$ cat config.mk
export PLATFORM = ihp-sg13g2
export DESIGN_NAME = uart_fetch_arbiter
export DESIGN_NICKNAME = d
export VERILOG_FILES = /design/src/rtl/uart_fetch_arbiter.sv
export SDC_FILE = /design/constraint.sdc
export NUM_CORES = 1
export LEC_CHECK = 0
export BUFFER_PORTS_ARGS = -buffer_cell sg13g2_buf_1
export CAP_MARGIN = 30
export CORE_ASPECT_RATIO = 0.5
export CORE_UTILIZATION = 51
export CTS_CLUSTER_SIZE = 5
export DETAILED_ROUTE_END_ITERATION = 8
export PLACE_DENSITY = 0.8
export SLEW_MARGIN = 20
export SYNTH_ARGS = -nofsm -noshare
export SYNTH_HDL_FRONTEND = slang
export SYNTH_SLANG_ARGS = --single-unit
export TNS_END_PERCENT = 30
$ cat constraint.sdc
create_clock -name clk -period 2.7 [get_ports clk]
set_input_delay 0.405 -clock clk [delete_from_list [all_inputs] [get_ports clk]]
set_output_delay 0.405 -clock clk [all_outputs]
set_load 0.1 [all_outputs]
$ cat src/rtl/uart_fetch_arbiter.sv
// Two-requester round-robin arbiter over a single UART word-fetch link.
// Sends the granted address on TX, waits for the reply word on RX, retries on timeout.
//
// Ports:
//   clk, reset          - clock, async active-high reset
//   reqN_valid/addr     - fetch request from requester N (0 = ifetch, 1 = debug)
//   reqN_grant          - 1-cycle accept pulse to requester N
//   rspN_valid          - 1-cycle response pulse to requester N
//   rsp_data, rsp_err   - response word and retries-exhausted flag
//   query_start/addr    - TX launch pulse and address to send
//   tx_busy             - TX shifter busy
//   rx_word_valid/word  - received reply word
//   busy                - transaction in flight
module uart_fetch_arbiter #(
  parameter int TIMEOUT_CYCLES = 200000,
  parameter int MAX_RETRIES    = 3,
  parameter int CNT_W          = 18
) (
  input  logic        clk,
  input  logic        reset,
  input  logic        req0_valid,
  input  logic [31:0] req0_addr,
  output logic        req0_grant,
  output logic        rsp0_valid,
  input  logic        req1_valid,
  input  logic [31:0] req1_addr,
  output logic        req1_grant,
  output logic        rsp1_valid,
  output logic [31:0] rsp_data,
  output logic        rsp_err,
  output logic        query_start,
  output logic [31:0] query_addr,
  input  logic        tx_busy,
  input  logic        rx_word_valid,
  input  logic [31:0] rx_word,
  output logic        busy
);

  localparam int RW = (MAX_RETRIES < 1) ? 1
                    : $clog2(MAX_RETRIES + 1);

  localparam logic [CNT_W-1:0] TC_LAST =
    CNT_W'(TIMEOUT_CYCLES - 1);
  localparam logic [CNT_W-1:0] CNT_MAX = '1;
  localparam logic [RW-1:0] RETRY_MAX =
    RW'(MAX_RETRIES);

  typedef enum logic [2:0] {
    IDLE,
    ISSUE,
    WAIT_TX,
    WAIT_RX,
    RESPOND
  } state_t;

  state_t          state;
  logic            owner;
  logic            last_grant;
  logic [RW-1:0]   retry_cnt;
  logic [CNT_W-1:0] tcnt;
  logic            tx_seen;
  logic            wt_cnt;

  logic pick0;
  logic pick1;

  // On a tie the requester that did not win last time goes first.
  assign pick0 = req0_valid & (~req1_valid | last_grant);
  assign pick1 = req1_valid & (~req0_valid | ~last_grant);

  always_ff @(posedge clk or posedge reset) begin
    if (reset) begin
      state       <= IDLE;
      owner       <= 1'b0;
      last_grant  <= 1'b1;
      retry_cnt   <= '0;
      tcnt        <= '0;
      tx_seen     <= 1'b0;
      wt_cnt      <= 1'b0;
      req0_grant  <= 1'b0;
      req1_grant  <= 1'b0;
      rsp0_valid  <= 1'b0;
      rsp1_valid  <= 1'b0;
      rsp_data    <= '0;
      rsp_err     <= 1'b0;
      query_start <= 1'b0;
      query_addr  <= '0;
      busy        <= 1'b0;
    end else begin
      req0_grant  <= 1'b0;
      req1_grant  <= 1'b0;
      rsp0_valid  <= 1'b0;
      rsp1_valid  <= 1'b0;
      query_start <= 1'b0;

      // Timeout counter runs from the query pulse on and saturates.
      if ((state == WAIT_TX || state == WAIT_RX) &&
          tcnt != CNT_MAX)
        tcnt <= tcnt + 1'b1;

      unique case (state)
        IDLE: begin
          if (pick0 | pick1) begin
            req0_grant <= pick0;
            req1_grant <= pick1;
            owner      <= pick1;
            last_grant <= pick1;
            query_addr <= pick1 ? req1_addr : req0_addr;
            busy       <= 1'b1;
            state      <= ISSUE;
          end
        end
        ISSUE: begin
          if (!tx_busy) begin
            query_start <= 1'b1;
            tcnt        <= '0;
            tx_seen     <= 1'b0;
            wt_cnt      <= 1'b0;
            state       <= WAIT_TX;
          end
        end
        WAIT_TX: begin
          // Leave on busy falling, or after 2 cycles if TX never
          // reported busy at all.
          wt_cnt <= 1'b1;
          if (tx_busy)
            tx_seen <= 1'b1;
          else if (tx_seen || wt_cnt)
            state <= WAIT_RX;
        end
        WAIT_RX: begin
          if (rx_word_valid) begin
            rsp_data <= rx_word;
            rsp_err  <= 1'b0;
            state    <= RESPOND;
          end else if (tcnt >= TC_LAST) begin
            if (retry_cnt < RETRY_MAX) begin
              retry_cnt <= retry_cnt + 1'b1;
              state     <= ISSUE;
            end else begin
              rsp_data <= '0;
              rsp_err  <= 1'b1;
              state    <= RESPOND;
            end
          end
        end
        RESPOND: begin
          rsp0_valid <= ~owner;
          rsp1_valid <= owner;
          retry_cnt  <= '0;
          busy       <= 1'b0;
          state      <= IDLE;
        end
        default: state <= IDLE;
      endcase
    end
  end

endmodule

==> qor.csv, run 1 <==
metric,value,unit
status,finished with violations,
violations,fanout limit,
tightest_slew,484,ps
rows,23,
wire_per_inst,26.0,um
grt_pass1_wl,25600,um
cp-start-kind,flip-flop,
final_net_count,722,
cts_setup_buffers,0,
htree_levels,4,
netlist_area,8500,um^2
numCtsBuffers,17,
ys_seq_area_share,56.5,%
via_per_inst,5.79,
cts.sinks,98,
p_per_area,662,nW/um^2
ir_drop,7.18,mV
intPower,4.25,mW
grt_pass1_vias,3890,
worst-r2r-setup-slack,990,ps
path_delay_family,compound AO/OA/AOI/OAI gates,
criticalPathCategory,reg -> reg,
dp_hpwl,13400,um
cp_slowest_cell,a221oi_1,
arrival,1880,ps
pwr-share-clk,19.2,%
maxSlewHeadroom,80.7,%
die-area,27500,um^2
die_w,218,um
portBuffers,172,
hold_violations,0,
placed_cells,601,
drv_fanout,1,
drt_iter0_markers,239,
path_cells,nor4_1 > nor2_1 > a221oi_1 > buf_1 > buf_1 > a21o_1,
syn_nets,525,
syn_area_per_cell,20.1,um^2
fp.coreArea,15800,um^2
initial_utilization,53.7,%
ys_ff_latch,98,
pwr-share-seq,41.9,%
final_cell_mix,"buf_1 (206), dfrbpq_1 (98), mux2_1 (59)",
r2r_cells,6,
hold_path.class,in -> reg,
cap_violations,0,
setup_tns,0,ps
clk_path_buf_depth,2,
track_usage,8.07,%
cts_hold_buffers,0,
fin_crit_sh,63.3,%
area.growth.synth_to_final,23.6,%
cp_max_fo,8,
whs_path_depth,3,
worstSetupPathDepth,6,
gp_congestion,0.570,
tap-cell-count,0,
period_needed,1710,ps
combPwrFrac,38.9,%
clk-insertion-delay-late,290,ps
stdcell_count,632,
required,2870,ps
synth_cells,423,
slew_violations,0,
p_total,6.95,mW
wl,16400,um
rsz0062_at_grt,false,
cts_tree,done,
finClkSkew,5.12,ps
max_stage_delay,440,ps
drive_above_1_share,3.80,%
netSwitchingPower,2.70,mW
route.vias.total,3659,
yosys_warnings,1,
pin_count,173,
overflow,0,
crit_path_frequent_cell,buf_1,
antenna_left,0,
cts_resized,0,
p_sw_share,38.9,%
cts-root-buf,buf_8,
grt_max_degree,17,
fmax,585,MHz
die_y,126,um
setup_violations,0,
ys_types,32,
cp_num_buf_inv,2,
firstDrtPassIters,4,
hold_slack,271,ps
leakage,403,nW
drc,0,
diodes,0,
antenna_found_initial,0,
clk_pin_slew,30,ps
worstSetupEndpointType,flip-flop,
ys.flop_type,dfrbpq_1,
final_common_cell,buf_1,
flip-flops by register name, indices dropped and copies added (netlist names):
register	count
busy	1
state	3
rsp0_valid	1
rsp_data	32
rsp1_valid	1
tcnt	18
last_grant	1
query_start	1
retry_cnt	2
req0_grant	1
query_addr	32
req1_grant	1
rsp_err	1
tx_seen	1
owner	1
wt_cnt	1
logic make-up after synthesis:
family / after synthesis / share of synthesized area [%]
simple gates: 150 / 15.6
flops: 98 / 56.5
mux: 60 / 13.1
compound gates: 74 / 10.1
buf+inv: 41 / 4.68
layout make-up:
class	count	area, um^2
timing repair buffer	209	1520
clock buffer	17	749
fill	748	5320
inverter	10	54.4
sequential	98	4800
clock inverter	14	76.2
multi-input combinational	284	3300
layer usage:
metal	global-route usage, %	vias to the layer above	routed length [um]
Metal5	0	-	2
Metal4	0	2	406
Metal3	12.2	74	6850
Metal2	21.3	1629	9150
Metal1	-	1954	-
power by group through the flow:
stage | Sequential, mW | Combinational, mW | Clock [mW]
global placement | 2.92 | 2.69 | 0
floorplan | 4.48 | 0.724 | 0
CTS | 2.92 | 2.73 | 1.35
detailed placement | 2.93 | 2.72 | 0
global route | 2.96 | 2.84 | 1.40
finish | 2.91 | 2.70 | 1.33
Yosys cell counts (2+ instances only):
library cell,n,area (um^2)
a21o_1,37,470
a21oi_1,13,118
a221oi_1,7,102
a22oi_1,6,65.1
and2_1,42,381
and3_1,2,25.4
buf_1,12,87.1
buf_2,12,109
buf_4,2,29.0
buf_8,5,118
dfrbpq_1,98,4800
inv_1,10,54.4
mux2_1,59,1070
nand2_1,27,196
nand2b_1,4,36.3
nand3_1,3,27.2
nand3b_1,2,25.4
nand4_1,5,54.4
nor2_1,34,247
nor2b_1,6,54.4
nor3_1,8,72.6
nor4_1,9,98.0
o21ai_1,10,90.7
or3_1,2,25.4
metrics by stage:
step / utilization [%] / setup WS [ps] / instance area (um^2)
finish: 66.4 / 991 / 10500
floorplan: - / 399 / 8500
global route: 66.4 / 792 / 10500
detailed placement: 61.2 / 902 / 9670
global placement: 61.2 / 992 / 9670
CTS: 66.4 / 1010 / 10500
path summary, 6_finish.rpt:
path | start | end
min in group asynchronous | reset | query_addr[28]$_DFFE_PP0P_
worst min-delay path | req1_addr[2] | query_addr[2]$_DFFE_PP0P_
max in group asynchronous | reset | rsp_data[17]$_DFFE_PP0P_
worst max register to register | tcnt[13]$_DFF_PP0_ | rsp_data[14]$_DFFE_PP0P_
worst max-delay path | tcnt[13]$_DFF_PP0_ | rsp_data[14]$_DFFE_PP0P_
worst min register to register | owner$_DFFE_PP0P_ | rsp0_valid$_DFF_PP0_
worst register-to-register path: cells and delay by family, from the launching register on:
family,cells,stage delay [ps]
AO/OA/AOI/OAI,2,580
buffers and inverters,2,400
AND/OR/NAND/NOR,2,390
flip-flops,1,220
Power figures use the tool's default switching activity.
==> run 2: changes to the inputs <==
CORE_UTILIZATION = 46   (was 51)
PLACE_DENSITY = 0.76   (was 0.8)
clock period = 1.45 ns   (was 2.7 ns; I/O delays follow)
==> run 2 against run 1 <==
The run still ends with fanout limit unresolved. Sequential power increased by 87%. Critical path depth increased by 2. Via count increased by 3.6%.
==> qor.csv, run 2 (synthesized netlist as in run 1, its figures left out) <==
metric,value,unit,change
cts-root-buf,buf_8,,unchanged
htree_levels,4,,unchanged
crit_path_frequent_cell,buf_1,,unchanged
cts.sinks,98,,unchanged
fmax,773,MHz,was 585 MHz
grt_max_degree,17,,unchanged
use_metal2,19.4,%,was 21.3%
fin_crit_sh,89.3,%,was 63.3%
grt_pass1_vias,4045,,was 3890
wire_per_inst,26.2,um,was 26.0 um
path_cells,nand3b_1 > buf_4 > nor2_1 > buf_2 > buf_1 > buf_1 > and2_1 > a21o_1,,was nor4_1 > nor2_1 > a221oi_1 > buf_1 > buf_1 > a21o_1
drc,0,,unchanged
drive_above_1_share,5.50,%,was 3.80%
via_per_inst,5.78,,was 5.79
status,finished with violations,,unchanged
placed_cells,618,,was 601
cap_violations,0,,unchanged
clk_pin_slew,30,ps,about the same
ir_drop,15.6,mV,was 7.18 mV
arrival,1470,ps,was 1880 ps
wl,17200,um,was 16400 um
grt_pass1_wl,26500,um,was 25600 um
final_net_count,745,,was 722
violations,fanout limit,,unchanged
maxSlewHeadroom,82.4,%,was 80.7%
tightest_slew,441,ps,was 484 ps
reg_top3,"query_addr: 32 flops, rsp_data: 32 flops, tcnt: 18 flops",,unchanged
grtUsagemetal4,0.0591,%,was 0%
cts_tree,done,,unchanged
cp-start-kind,flip-flop,,unchanged
drv_fanout,1,,unchanged
overflow,0,,unchanged
area.growth.synth_to_final,26.8,%,was 23.6%
required,1630,ps,was 2870 ps
initial_utilization,46.9,%,was 53.7%
pin_count,173,,unchanged
rows,25,,was 23
final_common_cell,buf_1,,unchanged
hold_violations,0,,unchanged
rsz0062_at_grt,false,,unchanged
clk_path_buf_depth,2,,unchanged
hold_path.class,in -> reg,,unchanged
final_cell_mix,"buf_1 (219), dfrbpq_1 (98), mux2_1 (59)",,"was buf_1 (206), dfrbpq_1 (98), mux2_1 (59)"
stdcell_count,655,,was 632
slew_violations,0,,unchanged
route.vias.total,3789,,was 3659
setup_violations,0,,unchanged
grt_busiest_layer,Metal2,,unchanged
die_y,131,um,was 126 um
max_stage_delay,240,ps,was 440 ps
die-area,29800,um^2,was 27500 um^2
die_w,227,um,was 218 um
worstSetupEndpointType,flip-flop,,unchanged
numCtsBuffers,17,,unchanged
cp_max_fo,8,,unchanged
cp_slowest_cell,dfrbpq_1,,was a221oi_1
leakage,534,nW,was 403 nW
antenna_left,0,,unchanged
diodes,0,,unchanged
metal3_usage,11.9,%,was 12.2%
setup_tns,0,ps,unchanged
gp_congestion,0.561,,was 0.570
dp_hpwl,14000,um,was 13400 um
p_per_area,1210,nW/um^2,was 662 nW/um^2
track_usage,7.63,%,was 8.07%
criticalPathCategory,reg -> reg,,unchanged
clk-insertion-delay-late,290,ps,about the same
worst-r2r-setup-slack,160,ps,was 990 ps
finClkSkew,4.72,ps,was 5.12 ps
cts_hold_buffers,0,,unchanged
period_needed,1290,ps,was 1710 ps
tap-cell-count,0,,unchanged
antenna_found_initial,0,,unchanged
drt_iter0_markers,199,,was 239
hold_slack,82.1,ps,was 271 ps
portBuffers,172,,unchanged
fp.coreArea,18100,um^2,was 15800 um^2
firstDrtPassIters,4,,unchanged
==> run 2: changes by cell type in the layout (fill, tap and decap cells not counted), moves of 3 or more <==
cell / change
buf_2: +3
buf_1: +13
buf_8: +4
buf_4: +3
==> run 2: area by class of cell <==
cell class | count | area [um^2]
multi-input combinational | 284 | 3310
clock inverter | 14 | 76.2
sequential | 98 | 4800
clock buffer | 17 | 749
fill | 908 | 7330
timing repair buffer | 232 | 1780
inverter | 10 | 56.2
==> run 2: what timing repair did <==
action	4_1_cts	5_1_grt
pin swaps	1	1
setup endpoints to repair	1	14
gates resized for setup	0	1
setup buffers	3	3
==> run 2: path summary, 6_finish.rpt <==
check,depth (start not counted),end,start
min,3,query_addr[2]$_DFFE_PP0P_,req1_addr[2]
min in group asynchronous,2,rsp_err$_DFFE_PP0P_,reset
min reg2reg,1,rsp0_valid$_DFF_PP0_,owner$_DFFE_PP0P_
max in group asynchronous,4,query_addr[12]$_DFFE_PP0P_,reset
max reg2reg,8,rsp_data[27]$_DFFE_PP0P_,state[1]$_DFFE_PP0P_
max,8,rsp_data[27]$_DFFE_PP0P_,state[1]$_DFFE_PP0P_
==> run 2: critical path: cells and delay by family (launching register included) <==
| family | cells | cell delay, ps |
|---|---|---|
| buffers and inverters | 4 | 540 |
| DFF | 1 | 240 |
| and+or+nand+nor | 3 | 330 |
| AOI/OAI and AO/OA | 1 | 70 |
==> run 2: per-stage QoR <==
| step | instance area [um^2] | total power [mW] | setup slack, ps | util (%) |
|---|---|---|---|---|
| after global placement | 9880 | 10.5 | 103 | 54.6 |
| after global routing | 10800 | 13.5 | 9.63 | 59.5 |
| after detailed placement | 9880 | 10.6 | 13.7 | 54.6 |
| after CTS | 10700 | 13.1 | 75.1 | 59.3 |
| after floorplan | 8500 | 9.69 | 168 | - |
| final | 10800 | 13.0 | 156 | 59.5 |
==> run 2: power breakdown <==
group / internal [mW] / switching, mW / total (mW)
logic: 1.23 / 3.89 / 5.13
clock network: 1.68 / 0.807 / 2.49
registers: 5.09 / 0.345 / 5.43
==> run 2: routing by layer <==
layer   routed length [um]  share of wire [%]
Metal5                   0                  0
Metal4                 281                1.6
Metal2                9570                 56
Metal3                7340                 43
